### src/rtl/uart_tx_word.sv
// Word-oriented 8N1 UART transmitter: a small FIFO of 32-bit words, each sent
// as WORD_BYTES back-to-back frames, most significant byte first.
module uart_tx_word #(
    parameter int CLKS_PER_BIT = 5,
    parameter int WORD_BYTES   = 4,
    parameter int FIFO_AW      = 2
) (
    input  logic        clk,
    input  logic        xreset,
    input  logic [31:0] send_data,
    input  logic        send_enable,
    output logic        rs_tx,
    output logic        full,
    output logic        busy,
    output logic        overflow
);
    localparam int DEPTH = 2 ** FIFO_AW;
    localparam int TW    = $clog2(CLKS_PER_BIT);

    localparam logic [TW-1:0] BIT_LAST  = TW'(CLKS_PER_BIT - 1);
    localparam logic [1:0]    BYTE_LAST = 2'(WORD_BYTES - 1);

    localparam logic [1:0] S_IDLE  = 2'd0;
    localparam logic [1:0] S_START = 2'd1;
    localparam logic [1:0] S_DATA  = 2'd2;
    localparam logic [1:0] S_STOP  = 2'd3;

    logic [31:0]        mem [DEPTH];
    logic [FIFO_AW-1:0] wr_ptr, rd_ptr;
    logic [FIFO_AW:0]   count;
    logic [1:0]         state;
    logic [TW-1:0]      bit_cnt;
    logic [2:0]         bit_idx;
    logic [1:0]         byte_idx;
    logic [31:0]        word;
    logic [7:0]         cur_byte;
    logic               bit_end, fifo_ne, pop, push;

    assign fifo_ne  = (count != '0);
    assign bit_end  = (bit_cnt == BIT_LAST);
    // The next word is fetched either from idle or straight out of the last stop bit,
    // so a queued word never leaves an idle gap on the line.
    assign pop      = fifo_ne && ((state == S_IDLE) ||
                                  (state == S_STOP && bit_end && byte_idx == 2'd0));
    assign push     = send_enable && (!full || pop);
    assign full     = (count == (FIFO_AW+1)'(DEPTH));
    assign busy     = (state != S_IDLE) || fifo_ne;
    assign cur_byte = word[{byte_idx, 3'b000} +: 8];

    always_ff @(posedge clk) begin
        if (push) mem[wr_ptr] <= send_data;
    end

    always_ff @(posedge clk or negedge xreset) begin
        if (!xreset) begin
            wr_ptr   <= '0;
            rd_ptr   <= '0;
            count    <= '0;
            overflow <= 1'b0;
        end else begin
            if (push) wr_ptr <= wr_ptr + 1'b1;
            if (pop)  rd_ptr <= rd_ptr + 1'b1;
            if (send_enable && !push) overflow <= 1'b1;
            case ({push, pop})
                2'b10:   count <= count + 1'b1;
                2'b01:   count <= count - 1'b1;
                default: count <= count;
            endcase
        end
    end

    always_ff @(posedge clk or negedge xreset) begin
        if (!xreset) begin
            state    <= S_IDLE;
            bit_cnt  <= '0;
            bit_idx  <= '0;
            byte_idx <= '0;
            word     <= '0;
            rs_tx    <= 1'b1;
        end else begin
            bit_cnt <= bit_end ? '0 : bit_cnt + 1'b1;
            case (state)
                S_IDLE: begin
                    bit_cnt <= '0;
                    if (pop) begin
                        word     <= mem[rd_ptr];
                        byte_idx <= BYTE_LAST;
                        state    <= S_START;
                        rs_tx    <= 1'b0;
                    end
                end
                S_START: if (bit_end) begin
                    state   <= S_DATA;
                    bit_idx <= '0;
                    rs_tx   <= cur_byte[0];
                end
                S_DATA: if (bit_end) begin
                    if (bit_idx == 3'd7) begin
                        state <= S_STOP;
                        rs_tx <= 1'b1;
                    end else begin
                        bit_idx <= bit_idx + 3'd1;
                        rs_tx   <= cur_byte[bit_idx + 3'd1];
                    end
                end
                S_STOP: if (bit_end) begin
                    if (byte_idx != 2'd0) begin
                        byte_idx <= byte_idx - 2'd1;
                        state    <= S_START;
                        rs_tx    <= 1'b0;
                    end else if (pop) begin
                        word     <= mem[rd_ptr];
                        byte_idx <= BYTE_LAST;
                        state    <= S_START;
                        rs_tx    <= 1'b0;
                    end else begin
                        state <= S_IDLE;
                        rs_tx <= 1'b1;
                    end
                end
                default: state <= S_IDLE;
            endcase
        end
    end
endmodule

### config.mk
export PLATFORM = ihp-sg13g2
export DESIGN_NAME = uart_tx_word
export DESIGN_NICKNAME = d
export VERILOG_FILES = /design/src/rtl/uart_tx_word.sv
export SDC_FILE = /design/constraint.sdc
export NUM_CORES = 1
export LEC_CHECK = 0
export BUFFER_PORTS_ARGS = -buffer_cell sg13g2_buf_2
export CORE_MARGIN = 24
export CORE_UTILIZATION = 50
export DETAILED_ROUTE_END_ITERATION = 16
export PLACE_DENSITY = 0.67
export SYNTH_ARGS = -nofsm -noshare
export SYNTH_HDL_FRONTEND = slang
export SYNTH_SLANG_ARGS = --single-unit
### constraint.sdc
create_clock -name clk -period 1.42 [get_ports clk]
set_input_delay 0.071 -clock clk [delete_from_list [all_inputs] [get_ports clk]]
set_output_delay 0.071 -clock clk [all_outputs]
set_load 0.01 [all_outputs]
### ihp-sg13g2_excerpts/config.mk
# Some lines of ihp-sg13g2/config.mk
# A value set with ?= is a default, which the design's own settings replace.
export DONT_USE_CELLS += \
sg13g2_lgcp_1 \
sg13g2_sighold \
sg13g2_slgcp_1 \
sg13g2_dfrbp_2
export MIN_ROUTING_LAYER    ?= Metal2
export MAX_ROUTING_LAYER    ?= Metal5
### ihp-sg13g2_excerpts/tech.lef
# Some lines of ihp-sg13g2/lef/sg13g2_tech.lef
LAYER Metal1
  TYPE ROUTING ;
  DIRECTION HORIZONTAL ;
  PITCH 0.42 ;
  WIDTH 0.16 ;
END Metal1
LAYER Metal2
  TYPE ROUTING ;
  DIRECTION VERTICAL ;
  PITCH 0.48 ;
  WIDTH 0.20 ;
END Metal2
LAYER Metal3
  TYPE ROUTING ;
  DIRECTION HORIZONTAL ;
  PITCH 0.42 ;
  WIDTH 0.20 ;
END Metal3
LAYER Metal4
  TYPE ROUTING ;
  DIRECTION VERTICAL ;
  PITCH 0.48 ;
  WIDTH 0.20 ;
END Metal4
LAYER Metal5
  TYPE ROUTING ;
  DIRECTION HORIZONTAL ;
  PITCH 0.42 ;
  WIDTH 0.20 ;
END Metal5
# Some lines of ihp-sg13g2/lef/sg13g2_stdcell.lef
SITE CoreSite
  CLASS CORE ;
  SIZE 0.48 BY 3.78 ;
END CoreSite
### ihp-sg13g2_excerpts/setRC.tcl
# Some lines of ihp-sg13g2/setRC.tcl
# Resistance in kohm and capacitance in pF, per um of wire. Final timing uses extracted values instead.
set_layer_rc -layer Metal2 -resistance 2.53519E-03 -capacitance 1.69121E-04
set_layer_rc -layer Metal3 -resistance 1.54329E-03 -capacitance 1.82832E-04
set_layer_rc -layer Metal4 -resistance 6.31424E-04 -capacitance 1.66454E-04
set_layer_rc -layer Metal5 -resistance 6.84051E-04 -capacitance 8.57431E-05
set_wire_rc -signal -resistance 2.07259E-03 -capacitance 1.73072E-04
set_wire_rc -clock -resistance 2.48603E-03 -capacitance 1.44812E-04
### ihp-sg13g2_excerpts/cells.lib
/* Excerpt of the cell library that the flow read, with its values unchanged. It holds, for a
   selection of cell families, the type with the most instances after synthesis of run 1. It also
   covers part of the worst setup path after layout of run 1. Some of that path's arcs have their
   delay table, with only the index points near the path's slews and loads. Of an arc's conditions,
   only those that set its delay on the path are kept. Further tables are examples, with their first
   few index points only. Other cells, attributes and tables are omitted. */
/* ihp-sg13g2/lib/sg13g2_stdcell_typ_1p20V_25C.lib */
library (sg13g2_stdcell_typ_1p20V_25C) {
  delay_model : table_lookup;
  capacitive_load_unit (1,pf);
  leakage_power_unit : "1pW";
  time_unit : "1ns";
  voltage_unit : "1V";
  nom_temperature : 25;
  nom_voltage : 1.2;
  operating_conditions (sg13g2_stdcell_typ_1p20V_25C) {
    process : 1;
    temperature : 25;
    voltage : 1.2;
  }
  lu_table_template (TIMING_DELAY_7x7ds1) {
    variable_1 : input_net_transition;
    variable_2 : total_output_net_capacitance;
  }
  power_lut_template (passive_POWER_7x1ds1) {
    variable_1 : input_transition_time;
  }
  cell (sg13g2_a21oi_2) {
    area : 14.5152;
    pin (Y) {
      direction : "output";
      function : "!((A1*A2)+B1)";
      timing () {
        related_pin : "A1";
        timing_sense : negative_unate;
        timing_type : combinational;
        cell_fall (TIMING_DELAY_7x7ds1) {
          index_1 ("0.0186, 0.0966, 0.174");
          index_2 ("0.001, 0.0468");
          values ( \
            "0.0360945, 0.133629", \
            "0.0637239, 0.17566", \
            "0.0806653, 0.212489" \
          );
        }
      }
    }
    pin (A1) {
      direction : "input";
      capacitance : 0.00581304;
    }
    pin (A2) {
      direction : "input";
      capacitance : 0.00608028;
    }
    pin (B1) {
      direction : "input";
      capacitance : 0.00564011;
    }
  }
  cell (sg13g2_buf_1) {
    area : 7.2576;
    cell_leakage_power : 110.317;
    pin (X) {
      direction : "output";
      function : "A";
    }
    pin (A) {
      direction : "input";
      capacitance : 0.00226339;
    }
  }
  cell (sg13g2_buf_8) {
    area : 23.5872;
    pin (X) {
      direction : "output";
      function : "A";
      timing () {
        related_pin : "A";
        timing_sense : positive_unate;
        timing_type : combinational;
        cell_fall (TIMING_DELAY_7x7ds1) {
          index_1 ("0.0966, 0.174");
          index_2 ("0.001, 0.1872, 0.312");
          values ( \
            "0.100198, 0.166951, 0.202729", \
            "0.124937, 0.193854, 0.229647" \
          );
        }
      }
    }
    pin (A) {
      direction : "input";
      capacitance : 0.00856578;
    }
  }
  cell (sg13g2_dfrbpq_1) {
    area : 48.9888;
    cell_leakage_power : 510.516;
    pin (Q) {
      direction : "output";
      function : "IQ";
      timing () {
        related_pin : "CLK";
        timing_sense : non_unate;
        timing_type : rising_edge;
        cell_rise (TIMING_DELAY_7x7ds1) {
          index_1 ("0.0186, 0.0966, 0.174");
          index_2 ("0.001, 0.0234");
          values ( \
            "0.156312, 0.221556", \
            "0.193883, 0.259702", \
            "0.219552, 0.28525" \
          );
        }
      }
    }
    pin (CLK) {
      direction : "input";
      capacitance : 0.00276968;
      internal_power () {
        rise_power (passive_POWER_7x1ds1) {
          index_1 ("0.0186, 0.0966");
          values ( \
            "0.0110468, 0.0106605" \
          );
        }
      }
    }
    pin (D) {
      direction : "input";
      capacitance : 0.00141962;
    }
    pin (RESET_B) {
      direction : "input";
      capacitance : 0.00508666;
    }
    ff (IQ,IQN) {
      clear : "RESET_B'";
      clocked_on : "CLK";
      next_state : "D";
    }
  }
  cell (sg13g2_inv_2) {
    area : 7.2576;
    pin (Y) {
      direction : "output";
      function : "!(A)";
      timing () {
        related_pin : "A";
        timing_sense : negative_unate;
        timing_type : combinational;
        cell_fall (TIMING_DELAY_7x7ds1) {
          index_1 ("0.0186, 0.0966");
          index_2 ("0.001, 0.0468");
          values ( \
            "0.0173028, 0.0716669", \
            "0.0342181, 0.117249" \
          );
        }
      }
    }
    pin (A) {
      direction : "input";
      capacitance : 0.00567488;
    }
  }
  cell (sg13g2_mux2_1) {
    area : 18.144;
    cell_leakage_power : 246.339;
    pin (X) {
      direction : "output";
      function : "(!S*A0)+(S*A1)";
      timing () {
        related_pin : "S";
        timing_sense : negative_unate;
        timing_type : combinational;
        when : "(A0 * !A1)";
        cell_rise (TIMING_DELAY_7x7ds1) {
          index_1 ("0.0186, 0.0966");
          index_2 ("0.001, 0.0234");
          values ( \
            "0.115562, 0.184804", \
            "0.148863, 0.218209" \
          );
        }
      }
    }
    pin (A0) {
      direction : "input";
      capacitance : 0.00278055;
    }
    pin (A1) {
      direction : "input";
      capacitance : 0.00288461;
    }
    pin (S) {
      direction : "input";
      capacitance : 0.00505031;
    }
  }
  cell (sg13g2_nand3_1) {
    area : 9.072;
    pin (Y) {
      direction : "output";
      function : "!(A*B*C)";
      timing () {
        related_pin : "A";
        timing_sense : negative_unate;
        timing_type : combinational;
        cell_fall (TIMING_DELAY_7x7ds1) {
          index_1 ("0.0186, 0.0966");
          index_2 ("0.001, 0.0234");
          values ( \
            "0.0439296, 0.180243", \
            "0.0694206, 0.217081" \
          );
        }
      }
    }
    pin (A) {
      direction : "input";
      capacitance : 0.00287977;
    }
    pin (B) {
      direction : "input";
      capacitance : 0.00300949;
    }
    pin (C) {
      direction : "input";
      capacitance : 0.00297917;
    }
  }
  cell (sg13g2_o21ai_1) {
    area : 9.072;
    cell_leakage_power : 126.64;
    pin (Y) {
      direction : "output";
      function : "!((A1+A2)*B1)";
    }
    pin (A1) {
      direction : "input";
      capacitance : 0.00337155;
    }
    pin (A2) {
      direction : "input";
      capacitance : 0.0033406;
    }
    pin (B1) {
      direction : "input";
      capacitance : 0.00320963;
    }
  }
}
Use of the excerpt's cells after synthesis of run 1 --
Cells by type:
- dfrbpq_1 | number 179, area of all instances 8769.0 um2
- mux2_1 | number 162, area of all instances 2939.3 um2
- buf_1 | number 20, area of all instances 145.2 um2
- o21ai_1 | number 16, area of all instances 145.2 um2
- buf_8 | number 13, area of all instances 306.6 um2
- nand3_1 | number 7, area of all instances 63.5 um2
- a21oi_2 | number 3, area of all instances 43.5 um2
- inv_2 | number 1, area of all instances 7.3 um2
- other types (26) | number 149, area of all instances 2531.0 um2
- all cells | number 550, area of all instances 14950.5 um2

Cell delays on the worst setup path of the routed design of run 1 --
Loads are pin plus wire capacitance. Wire resistance can move a delay away from a plain table lookup.
Start of the path: kind reg2reg, launch clock arrival 0.3658 ns
Arcs:
- dfrbpq_1 | arc CLK->Q, edges rise->rise, wire delay to the input 0.0000 ns, input transition 0.0274 ns, output load 0.0100 pF, cell delay 0.1868 ns, output arrival 0.5526 ns
- inv_2 | arc A->Y, edges rise->fall, wire delay to the input 0.0001 ns, input transition 0.0502 ns, output load 0.0199 pF, cell delay 0.0513 ns, output arrival 0.6040 ns
- nor4_2 | arc B->Y, edges fall->rise, wire delay to the input 0.0001 ns, input transition 0.0410 ns, output load 0.0116 pF, cell delay 0.1774 ns, output arrival 0.7814 ns
- a21oi_2 | arc A1->Y, edges rise->fall, wire delay to the input 0.0002 ns, input transition 0.1552 ns, output load 0.0195 pF, cell delay 0.1278 ns, output arrival 0.9094 ns
- a21oi_2 | arc A1->Y, edges fall->rise, wire delay to the input 0.0003 ns, input transition 0.0926 ns, output load 0.0138 pF, cell delay 0.1058 ns, output arrival 1.0154 ns
- nand3_1 | arc A->Y, edges rise->fall, wire delay to the input 0.0002 ns, input transition 0.0864 ns, output load 0.0137 pF, cell delay 0.1491 ns, output arrival 1.1647 ns
- buf_8 | arc A->X, edges fall->fall, wire delay to the input 0.0001 ns, input transition 0.1383 ns, output load 0.0646 pF, cell delay 0.1362 ns, output arrival 1.3010 ns
- buf_1 | arc A->X, edges fall->fall, wire delay to the input 0.0009 ns, input transition 0.0420 ns, output load 0.0230 pF, cell delay 0.1168 ns, output arrival 1.4188 ns
- mux2_1 | arc S->X, edges fall->rise, wire delay to the input 0.0003 ns, input transition 0.0782 ns, output load 0.0051 pF, cell delay 0.1537 ns, output arrival 1.5728 ns
End of the path: arrival 1.5728 ns, required time 1.6682 ns, slack 0.0954 ns

==> results of run 1 <==
-- worst max-delay path, delay by kind of cell, from the launching register on --
family | cells | cell delay [ns]
multiplexers | 1 | 0.15
buffers and inverters | 3 | 0.31
flip-flops | 1 | 0.19
AO/OA/AOI/OAI | 2 | 0.24
AND/OR/NAND/NOR | 2 | 0.33
-- cell families (layout without fill, tap and decap cells) --
| logic type | Yosys count | after routing | synth area share, % |
|---|---|---|---|
| flip-flops | 179 | 179 | 58.7 |
| buffers and inverters | 54 | 222 | 4.30 |
| XOR/XNOR | 8 | 8 | 0.777 |
| multiplexers | 200 | 200 | 29.3 |
| AND/OR/NAND/NOR | 69 | 69 | 4.25 |
| other | 1 | 128 | 0.0485 |
| AO/OA/AOI/OAI | 39 | 39 | 2.63 |
-- registers in the layout, indices dropped and copies added, names as in the netlist --
| name | cells |
|---|---|
| overflow | 1 |
| byte_idx | 2 |
| count | 3 |
| rs_tx | 1 |
| bit_cnt | 3 |
| mem | 128 |
| word | 32 |
| bit_idx | 3 |
| wr_ptr | 2 |
| rd_ptr | 2 |
| state | 2 |
-- metal layers --
layer,share of wire [%],routed length [um]
Metal5,0,0
Metal4,0.89,208
Metal3,46,10700
Metal2,54,12600
-- worst paths after layout --
path | from | endpoint | slack [ns] | cells past startpoint
hold reg to reg | overflow$_DFFE_PN0P_ | overflow$_DFFE_PN0P_ | 0.28 | 1
max in group asynchronous | xreset | word[16]$_DFFE_PN0P_ | 0.64 | 4
setup / recovery | state[0]$_DFFE_PN0P_ | mem[2][5]$_DFFE_PP_ | 0.1 | 8
min in group asynchronous | xreset | count[0]$_DFFE_PN0P_ | 0.30 | 2
hold / removal | send_data[6] | mem[3][6]$_DFFE_PP_ | 0.28 | 3
setup reg to reg | state[0]$_DFFE_PN0P_ | mem[2][5]$_DFFE_PP_ | 0.1 | 8
-- cell type report --
cell class	count	share of cell area (%)
Clock inverter	13	0.380
Sequential cell	179	47.1
Clock buffer	49	8.08
Inverter	11	0.331
Multi-Input combinational cell	316	29.8
Tie cell	128	4.99
Timing Repair Buffer	149	9.37
-- repair_timing --
action,4_1_cts,5_1_grt
hold endpoints to repair,136,0
gates resized for setup,0,13
endpoints found under the setup margin,0,129
setup buffers,0,2
hold buffers,34,0
-- synthesized netlist by cell type (all sizes together) (3+ instances only) --
cell type    n
xnor2        6
nor4         3
inv         11
nand3b       3
dfrbpq     179
mux4        38
a22oi        3
nand4        3
nor2        15
nand2       14
mux2       162
a21oi       16
o21ai       16
nand3        7
nor3         8
and2         5
buf         43
nand2b       5
-- power by group through the flow --
| stage | sequential (uW) | combinational, uW | clock (uW) |
|---|---|---|---|
| finish | 10100 | 2920 | 4950 |
| global route | 10200 | 3160 | 5220 |
| CTS | 10100 | 2920 | 5010 |
| detailed placement | 10200 | 2840 | 0 |
| global placement | 10100 | 2790 | 0 |
| floorplan | 9850 | 2400 | 0 |
-- per-stage QoR --
stage,std cells,instance area [sq um]
2_1_floorplan,677,15900
4_1_cts,843,18600
3_5_place_dp,747,16400
3_3_place_gp,747,16400
5_1_grt,845,18600
6_report,845,18600
==> key figures, run 1 <==
Worst hold path
  – Worst hold path type: input pin to register

Pwr
  – Seq pwr share: 56.2%
  – Clk network pwr share: between 20 and 30%
  – Switching Fraction: 17.8%
  – Pwr Density: 965 nW/um^2
  – Int Power: roughly 15000 uW
  – Switching power: 3190 uW
  – Logic pwr share: roughly 16%
  – Max VDD drop: 14400 uV
  – Static Leakage: 0.829 uW
  – Power, Total: 18000 uW

Synth
  – Syn_area_per_cell: 27.2 sq um
  – Largest area contributor in the netlist: dfrbpq_1
  – Post-Synthesis Cells: 550
  – Yosys reg bits: 179
  – Post-Syn Area: 15000 sq um
  – Synth top area cells: dfrbpq_1, mux2_1, mux4_1, buf_8, buf_1
  – Netlist cell types: 34
  – Share of the synthesized area in the top cell type: roughly three fifths
  – Synth warn: 1
  – Most used flip-flop cell after synthesis: dfrbpq_1
  – Sequential area share after synthesis: between 50% and 60%

Cells and area
  – Commonest non-fill, non-tap cells in the layout: dfrbpq_1, mux2_1, tiehi
  – Antenna fix cells: 0
  – Commonest non-fill, non-tap cell in the layout: dfrbpq_1
  – Multi-input gate area: roughly 5500 sq um
  – Layout cell share with drive strength beyond 1: 15.7%
  – Layout overhead on the synthesized area: 24.5%
  – Total Nets Final: ~870
  – Filler instances: around 1.3k
  – Register area: roughly 8800 sq um
  – Final core occ: a little under two thirds

Die
  – Core area: 29400 sq um
  – I/O pins: 39
  – Die area: 48800 sq um
  – Die height: roughly 220 um
  – Die W: 221 um
  – # Taps: 0
  – Starting Density: 50.9%
  – Row count: 45

Setup path
  – CP Cell Sequence: inv_2, nor4_2, a21oi_2, a21oi_2, nand3_1, buf_8, buf_1, mux2_1
  – Worst Setup End Kind: register
  – Worst EP required: 1.67 ns
  – Crit Path Category: register to register
  – CP startpoint kind: register
  – Slowest Stage Delay on Critical Path: 0.19 ns
  – Critical path's most frequent cell: a21oi_2
  – Slowest CP cell: dfrbpq_1
  – Crit path arrival time: around 1.6 ns
  – CP Max Fanout: 8

Timing
  – Clock Skews: 0.00486 ns
  – Setup total negative slack: 0 ns
  – Final Cycle Share: 93.3%
  – Slew HR: 89.9%
  – Worst-Margin Slew: 0.254 ns
  – Unrepaired setup endpoints after global routing: no
  – Post-route minimum period: ~1.3 ns
  – Final setup violation count: 0
  – Max-fanout violation count: 1
  – Final hold slack: 0.280 ns
  – Fmax: roughly 0.75 GHz
  – Final hold violation count: 0
  – Max-slew violation count: 0
  – Final worst slack: 0.0954 ns

Placed design
  – Place WS: approximately 0.026 ns
  – Port Buffer Count: 38
  – Post-DP HPWL: 17500 um
  – Routability-driven placement congestion ratio: between 0.4 and 0.5

Clocking
  – TritonCTS buffer count: 49
  – CTS root buffer: buf_8
  – Max clock buf depth: 3
  – Num Clock Sinks: roughly 180
  – Skew-Pair Late Insertion Delay: 0.37 ns
  – CTS tree: done
  – H-tree levels: 5
  – Clock transition at the registers of the reported paths: ~0.030 ns

Outcome
  – Status: complete, but fails checks
  – Failing checks: fanout limit

Global route
  – Global-route wire length before repair: between 30000 and 40000 um
  – Metal2 GRT Util: roughly 16%
  – Busiest grt layer: Metal2
  – Largest net degree at the start of global routing: 17
  – Grt total ovfl: 0
  – Initial antenna violation count: 0
  – Total global-route track usage: 6.65%
  – Metal3 usage: 11.1%
  – Routing usage on Metal4: 0.0817%
  – Vias in the first global route: 5584

Route
  – DR WL/cell: 27.8 um
  – Post-route DRC: 0
  – Post-Route WL: 23500 um
  – ANT nets after route: 0
  – DR vias/cell: roughly 5.8
  – Starting DRT DRC Count: between 100 and 150
  – Via count: approximately 5k
  – DRT Pass-1 Iters: 4

Job
  – Max_cap viols: 0
Note: power is estimated with default switching activity, not from simulation.
==> run 2, diff against run 1 <==
--- a/config.mk
+++ b/config.mk
@@ -10,6 +10,7 @@
 export CORE_UTILIZATION = 50
 export DETAILED_ROUTE_END_ITERATION = 16
 export PLACE_DENSITY = 0.67
+export RECOVER_POWER = 100
 export SYNTH_ARGS = -nofsm -noshare
 export SYNTH_HDL_FRONTEND = slang
 export SYNTH_SLANG_ARGS = --single-unit
==> constraint.sdc (replaced) <==
create_clock -name clk -period 1.3 [get_ports clk]
set_input_delay 0.065 -clock clk [delete_from_list [all_inputs] [get_ports clk]]
set_output_delay 0.065 -clock clk [all_outputs]
set_load 0.01 [all_outputs]
==> run 2 against run 1 <==
Against the previous run: the run ends with fanout limit, setup timing unresolved; die area is the same; count of clock-buffer cells in the layout is the same; via count grew 3.7%; first-iteration DRC count grew 51%; global-route usage grew 0.20 points; hold slack lost 0.22 ns; non-clock buffer count grew 28; clock power grew 9.7%; sequential cell count is the same; core utilization grew 3.4 points; combinational power grew 31%; worst setup slack lost 0.10 ns; critical path type unchanged.
==> key figures, run 2 (synthesis gave the netlist of run 1 again) <==
Setup path
  – CP delay by family, top: simple AND/OR/NAND/NOR gates
  – CP startpoint kind: register
  – CP Buf/Inv Count: 3 (unchanged)
  – CP Max Fanout: 8 (unchanged)
  – Slowest CP cell: dfrbpq_2
  – Worst Setup End Kind: register
  – Crit path arrival time: 1.56 ns (about the same)
  – Critical path's most frequent cell: a21oi_2
  – Slowest Stage Delay on Critical Path: 0.20 ns (about the same)
  – Crit Path Category: register to register
  – CP Cell Sequence: inv_4, nor4_2, a21oi_2, a21oi_2, and3_1, buf_8, buf_2, mux2_1
  – Worst EP required: 1.55 ns (-0.12 ns)

Outcome
  – Status: complete, but fails checks
  – Failing checks: fanout limit, setup timing

Timing
  – Post-route minimum period: 1.31 ns (-0.0174 ns)
  – Final setup violation count: 4 (+4)
  – Max-slew violation count: 0 (unchanged)
  – Slew HR: 85.8% (-4.1 points)
  – Setup total negative slack: -0.0164 ns (-0.0164 ns)
  – Final worst slack: -0.00712 ns (-0.103 ns)
  – Final Cycle Share: 101% (+7.3 points)
  – Worst-Margin Slew: 0.355 ns (+0.102 ns)
  – Unrepaired setup endpoints after global routing: yes
  – Clock Skews: 0.00596 ns (+0.00111 ns)
  – Final hold violation count: 0 (unchanged)
  – Fmax: 0.765 GHz (+1.3%)
  – Max-fanout violation count: 1 (unchanged)

Clocking
  – Max clock buf depth: 3 (unchanged)
  – H-tree levels: 5 (unchanged)
  – Num Clock Sinks: 179 (unchanged)
  – CTS tree: done
  – CTS root buffer: buf_8
  – TritonCTS buffer count: 49 (unchanged)
  – Skew-Pair Late Insertion Delay: 0.37 ns (about the same)
  – Clock transition at the registers of the reported paths: 0.03 ns (about the same)

Global route
  – Total global-route track usage: 6.85% (+0.20 points)
  – Initial antenna violation count: 0 (unchanged)
  – Largest net degree at the start of global routing: 17 (unchanged)
  – Vias in the first global route: 5615 (+0.56%)
  – Grt total ovfl: 0 (unchanged)
  – Global-route wire length before repair: 38400 um (+2.5%)

Route
  – Starting DRT DRC Count: 204 (+51%)
  – DR WL/cell: 28.0 um (+0.76%)
  – Post-route DRC: 0 (unchanged)
  – Post-Route WL: 24500 um (+4.1%)
  – ANT nets after route: 0 (unchanged)
  – DR vias/cell: 5.81 (+0.35%)
  – DRT Pass-1 Iters: 4 (unchanged)
  – Via count: 5075 (+3.7%)

Placed design
  – Post-DP HPWL: 18000 um (+3.0%)
  – Dpl cells: 755 (+1.1%)
  – Port Buffer Count: 38 (unchanged)
  – Routability-driven placement congestion ratio: 0.487 (about the same)

Pwr
  – Static Leakage: 0.801 uW (-3.3%)
  – Max VDD drop: 10100 uV (-30%)
  – Pwr Density: 1030 nW/um^2 (+7.1%)

Job
  – Max_cap viols: 0 (unchanged)

Die
  – Die area: 48800 sq um (unchanged)
  – Row count: 45 (unchanged)
  – Core area: 29400 sq um (unchanged)
  – Die height: 221 um (unchanged)
  – # Taps: 0 (unchanged)
  – I/O pins: 39 (unchanged)
  – Die W: 221 um (unchanged)
  – Starting Density: 50.9% (unchanged)

Cells and area
  – Biggest regs: mem x128, word x32
  – Multi-input gate area: 5560 sq um (+0.29%)
  – Max reg flops: 128 (unchanged)
  – Commonest non-fill, non-tap cells in the layout: dfrbpq_1, mux2_1, tiehi
  – Commonest non-fill, non-tap cell in the layout: dfrbpq_1
  – Total Nets Final: 897 (+3.2%)
  – Filler instances: 1236 (-8.2%)
  – Register area: 8770 sq um (about the same)
  – Antenna fix cells: 0 (unchanged)
  – Layout Cells excl Fill: 873 (+3.3%)
  – Layout cell share with drive strength beyond 1: 18.0% (+2.2 points)
  – Biggest register: mem
  – Layout overhead on the synthesized area: 31.2%

Worst hold path
  – Worst hold path type: input pin to register
-- run 2: cell count changes in the layout (fill, tap and decap cells not counted), sizes merged --
cell | previous run | this run
buf | 164 | 190
dlygate4sd3 | 34 | 36
-- run 2: per-layer routing --
layer / vias up / global-route usage (%) / wire length (um)
Metal3: 64 / 11.3 / 11100
Metal2: 2304 / 16.5 / 13000
Metal5: - / 0 / 0
Metal1: 2707 / - / -
Metal4: 0 / 0.109 / 349
-- run 2: worst paths after layout --
| check | startpoint | to | slack, ns | cells past startpoint |
|---|---|---|---|---|
| min in group asynchronous | xreset | count[1]$_DFFE_PN0P_ | 0.37 | 2 |
| max in group asynchronous | xreset | word[14]$_DFFE_PN0P_ | 0.40 | 4 |
| worst max register to register | state[1]$_DFFE_PN0P_ | mem[0][30]$_DFFE_PP_ | -0.007 | 8 |
| worst min register to register | overflow$_DFFE_PN0P_ | overflow$_DFFE_PN0P_ | 0.28 | 1 |
| worst max-delay path | state[1]$_DFFE_PN0P_ | mem[0][30]$_DFFE_PP_ | -0.007 | 8 |
| worst min-delay path | send_enable | count[2]$_DFFE_PN0P_ | 0.06 | 5 |
-- run 2: worst reg2reg max path: cells and delay by family, from the launching register on --
family / cells / stage delay [ns]
compound gates: 2 / 0.23
buf+inv: 3 / 0.27
mux: 1 / 0.16
flops: 1 / 0.20
simple gates: 2 / 0.33
-- run 2: repair_timing --
action                     4_1_cts  5_1_grt
gates resized for setup          7       47
setup buffers                    2       18
setup endpoints to repair       94      147
hold buffers                    35        1
pin swaps                        7        5
hold endpoints to repair       137        4
-- run 2: final cells by class --
type	count	share of cell area, %
Clock buffer	49	7.67
Sequential cell	179	44.7
Tie cell	128	4.74
Timing Repair Buffer	177	13.8
Inverter	11	0.342
Multi-Input combinational cell	316	28.3
Clock inverter	13	0.361
-- run 2: report_power, final --
group          internal [uW]  switching (uW)
clock network           3680            1750
registers              10300             726
logic                   2660            1170
-- run 2: metrics by stage --
stage	utilization, %	setup slack, ns	cell area (sq um)	hold slack (ns)	power, uW
detailed placement	56.9	-0.0766	16700	0.282	14400
global placement	56.9	-0.00757	16700	0.275	14200
CTS	64.4	-0.0102	18900	-0.104	19900
global route	66.7	-0.0692	19600	0.0349	21000
floorplan	-	0.0179	15900	0.162	13400
finish	66.7	-0.00712	19600	0.0556	20300
==> run 3, diff against run 2 <==
--- a/config.mk
+++ b/config.mk
@@ -5,11 +5,13 @@
 export SDC_FILE = /design/constraint.sdc
 export NUM_CORES = 1
 export LEC_CHECK = 0
-export BUFFER_PORTS_ARGS = -buffer_cell sg13g2_buf_2
+export BUFFER_PORTS_ARGS = -buffer_cell sg13g2_buf_4
+export CELL_PAD_IN_SITES_DETAIL_PLACEMENT = 2
+export CELL_PAD_IN_SITES_GLOBAL_PLACEMENT = 2
 export CORE_MARGIN = 24
-export CORE_UTILIZATION = 50
+export CORE_UTILIZATION = 47
 export DETAILED_ROUTE_END_ITERATION = 16
-export PLACE_DENSITY = 0.67
+export PLACE_DENSITY = 0.79
 export RECOVER_POWER = 100
 export SYNTH_ARGS = -nofsm -noshare
 export SYNTH_HDL_FRONTEND = slang
==> run 3 against run 2 <==
Against the previous run: the flow still finishes with violations (fanout limit, setup timing); critical path depth rose by 1; global-route usage rose by 1.7 points; clock skew rose by 0.0074 ns; sequential share of layout area fell by 0.54 points; wire length rose by 44%; highest routed layer is now Metal5; combinational power rose by 8.6%; non-clock buffer count rose by 11; sequential power barely moved; total power rose by 3.2%; clock power rose by 3%; cell area rose by 1.2%; cell count rose by 1.3%.
==> key figures, run 3 (synthesis gave the netlist of run 1 again) <==
Cells and area
  – Final core occ: 64.1% (-2.6 points)
  – Commonest non-fill, non-tap cell in the layout: dfrbpq_1
  – Max reg flops: 128 (unchanged)
  – Biggest register: mem
  – Layout Cells excl Fill: 884 (+1.3%)
  – Filler instances: 1498 (+21%)
  – Commonest non-fill, non-tap cells in the layout: dfrbpq_1, mux2_1, tiehi
  – Layout overhead on the synthesized area: 32.8%
  – Biggest regs: mem x128, word x32
  – Layout cell share with drive strength beyond 1: 18.2% (+0.23 points)
  – Total Nets Final: 908 (+1.2%)
  – Antenna fix cells: 0 (unchanged)

Die
  – Die area: 51200 sq um (+5.0%)
  – I/O pins: 39 (unchanged)
  – Core area: 31000 sq um (+5.3%)
  – Die W: 226 um (+2.5%)
  – Starting Density: 48.3% (-2.6 points)
  – Row count: 46 (+2.2%)
  – Die height: 226 um (+2.5%)
  – # Taps: 0 (unchanged)

Timing
  – Worst-Margin Slew: 0.294 ns (-0.0614 ns)
  – Max-slew violation count: 0 (unchanged)
  – Post-route minimum period: 1.43 ns (+0.122 ns)
  – Fmax: 0.700 GHz (-8.6%)
  – Clock Skews: 0.0134 ns (+0.00744 ns)
  – Final setup violation count: 111 (+107)
  – Final worst slack: -0.129 ns (-0.122 ns)
  – Max-fanout violation count: 1 (unchanged)
  – Setup total negative slack: -6.06 ns (-6.04 ns)
  – Slew HR: 88.3% (+2.5 points)
  – Final hold violation count: 0 (unchanged)
  – Final Cycle Share: 110% (+9.4 points)
  – Unrepaired setup endpoints after global routing: yes

Clocking
  – Num Clock Sinks: 179 (unchanged)
  – CTS root buffer: buf_8
  – Max clock buf depth: 3 (unchanged)
  – H-tree levels: 5 (unchanged)
  – Clock transition at the registers of the reported paths: 0.03 ns (about the same)
  – CTS tree: done
  – TritonCTS buffer count: 49 (unchanged)
  – Skew-Pair Late Insertion Delay: 0.38 ns (about the same)

Route
  – Post-Route WL: 35100 um (+44%)
  – ANT nets after route: 0 (unchanged)
  – DR WL/cell: 39.7 um (+42%)
  – Starting DRT DRC Count: 253 (+24%)
  – Post-route DRC: 0 (unchanged)
  – Via count: 5668 (+12%)
  – DR vias/cell: 6.41 (+10%)
  – DRT Pass-1 Iters: 4 (unchanged)

Setup path
  – Crit Path Category: register to register
  – Worst Setup End Kind: register
  – CP startpoint kind: register
  – R2R depth: 9 (+1)
  – FF-to-FF setup slack: -0.13 ns (-0.12 ns)
  – Worst reg2reg endpoint: mem[2][28]$_DFFE_PP_
  – Crit path arrival time: 1.68 ns (+0.12 ns)
  – CP Max Fanout: 5 (-3)
  – Worst EP required: 1.55 ns (about the same)
  – RR Startpoint: state[0]$_DFFE_PN0P_

Global route
  – Metal3 usage: 12.2% (+0.81 points)
  – Largest net degree at the start of global routing: 17 (unchanged)
  – Busiest grt layer: Metal2
  – Routing usage on Metal4: 0.171% (+0.062 points)
  – Initial antenna violation count: 0 (unchanged)
  – Global-route wire length before repair: 48900 um (+28%)
  – Metal2 GRT Util: 22.9% (+6.4 points)
  – Total global-route track usage: 8.51% (+1.7 points)
  – Vias in the first global route: 6179 (+10%)
  – Grt total ovfl: 0 (unchanged)

Placed design
  – Post-DP HPWL: 21200 um (+18%)
  – Dpl cells: 761 (+0.79%)
  – Routability-driven placement congestion ratio: 0.472 (-3.0%)
  – Port Buffer Count: 38 (unchanged)

Pwr
  – Max VDD drop: 9570 uV (-5.4%)
  – Static Leakage: 0.873 uW (+8.9%)
  – Pwr Density: 1050 nW/um^2 (+2.0%)
  – Power, Total: 20900 uW (+3.2%)

Outcome
  – Status: complete, but fails checks
  – Failing checks: fanout limit, setup timing

Job
  – Max_cap viols: 0 (unchanged)

Worst hold path
  – Worst hold path type: input pin to register
  – Hold Path Sink: count[2]$_DFFE_PN0P_
  – Worst Hold Launch: send_enable
  – Hold depth: 5 (unchanged)
[run 3: how the worst max path moves through the flow]
stage | startpoint | end | slack, ns | cells after the start
global placement | state[1]$_DFFE_PN0P_ | mem[2][21]$_DFFE_PP_ | -0.02 | 9
detailed placement | state[0]$_DFFE_PN0P_ | mem[2][24]$_DFFE_PP_ | -0.09 | 9
floorplan | state[0]$_DFFE_PN0P_ | mem[0][10]$_DFFE_PP_ | 0.02 | 9
global route | state[0]$_DFFE_PN0P_ | mem[2][28]$_DFFE_PP_ | -0.20 | 9
CTS | bit_cnt[2]$_DFF_PN0_ | mem[2][31]$_DFFE_PP_ | -0.04 | 9
finish | state[0]$_DFFE_PN0P_ | mem[2][28]$_DFFE_PP_ | -0.13 | 9
[run 3: area by class of cell]
class	instances	area, sq um	share of cell area [%]
Sequential cell	179	8770	44.2
Multi-Input combinational cell	316	5550	28.0
Timing Repair Buffer	188	2950	14.9
Clock buffer	49	1500	7.58
Tie cell	128	929	4.68
Clock inverter	13	70.8	0.357
Inverter	11	67.1	0.338
[run 3: routing by layer]
| metal | vias to the layer above | wire length [um] |
|---|---|---|
| Metal4 | 2 | 1140 |
| Metal3 | 143 | 13400 |
| Metal2 | 2776 | 20500 |
| Metal1 | 2747 | - |
| Metal5 | - | 48 |
[run 3: metrics by stage]
stage | setup slack, ns | cell area, sq um | hold slack, ns
after floorplan | 0.0179 | 15900 | 0.162
after global placement | -0.0172 | 16900 | 0.270
after detailed placement | -0.0905 | 16900 | 0.274
after CTS | -0.0401 | 19600 | 0.0336
after global routing | -0.196 | 19800 | 0.108
final | -0.129 | 19800 | 0.122
[run 3: where the power goes]
part	switching [uW]	internal [uW]	total, uW
Combinational	1430	2730	4160
Sequential	878	10300	11200
Clock	1910	3680	5590
Total	4220	16700	20900
[run 3: worst max-delay path: stages (launching register included)]
cell      delay (ns)
dfrbpq_2        0.21
inv_4           0.03
nor4_2          0.19
a21oi_2         0.13
a21oi_2         0.10
buf_1           0.11
nand3_1         0.13
buf_4           0.15
buf_4           0.11
mux2_1          0.15
[run 3: what timing repair did]
item | 4_1_cts | 5_1_grt
endpoints found under the setup margin | 135 | 161
setup buffers | 16 | 13
pin swaps | 9 | 5
gates resized for setup | 43 | 28
hold buffers | 34 | 0
gates cloned | 0 | 0
endpoints found under the hold margin | 132 | 0
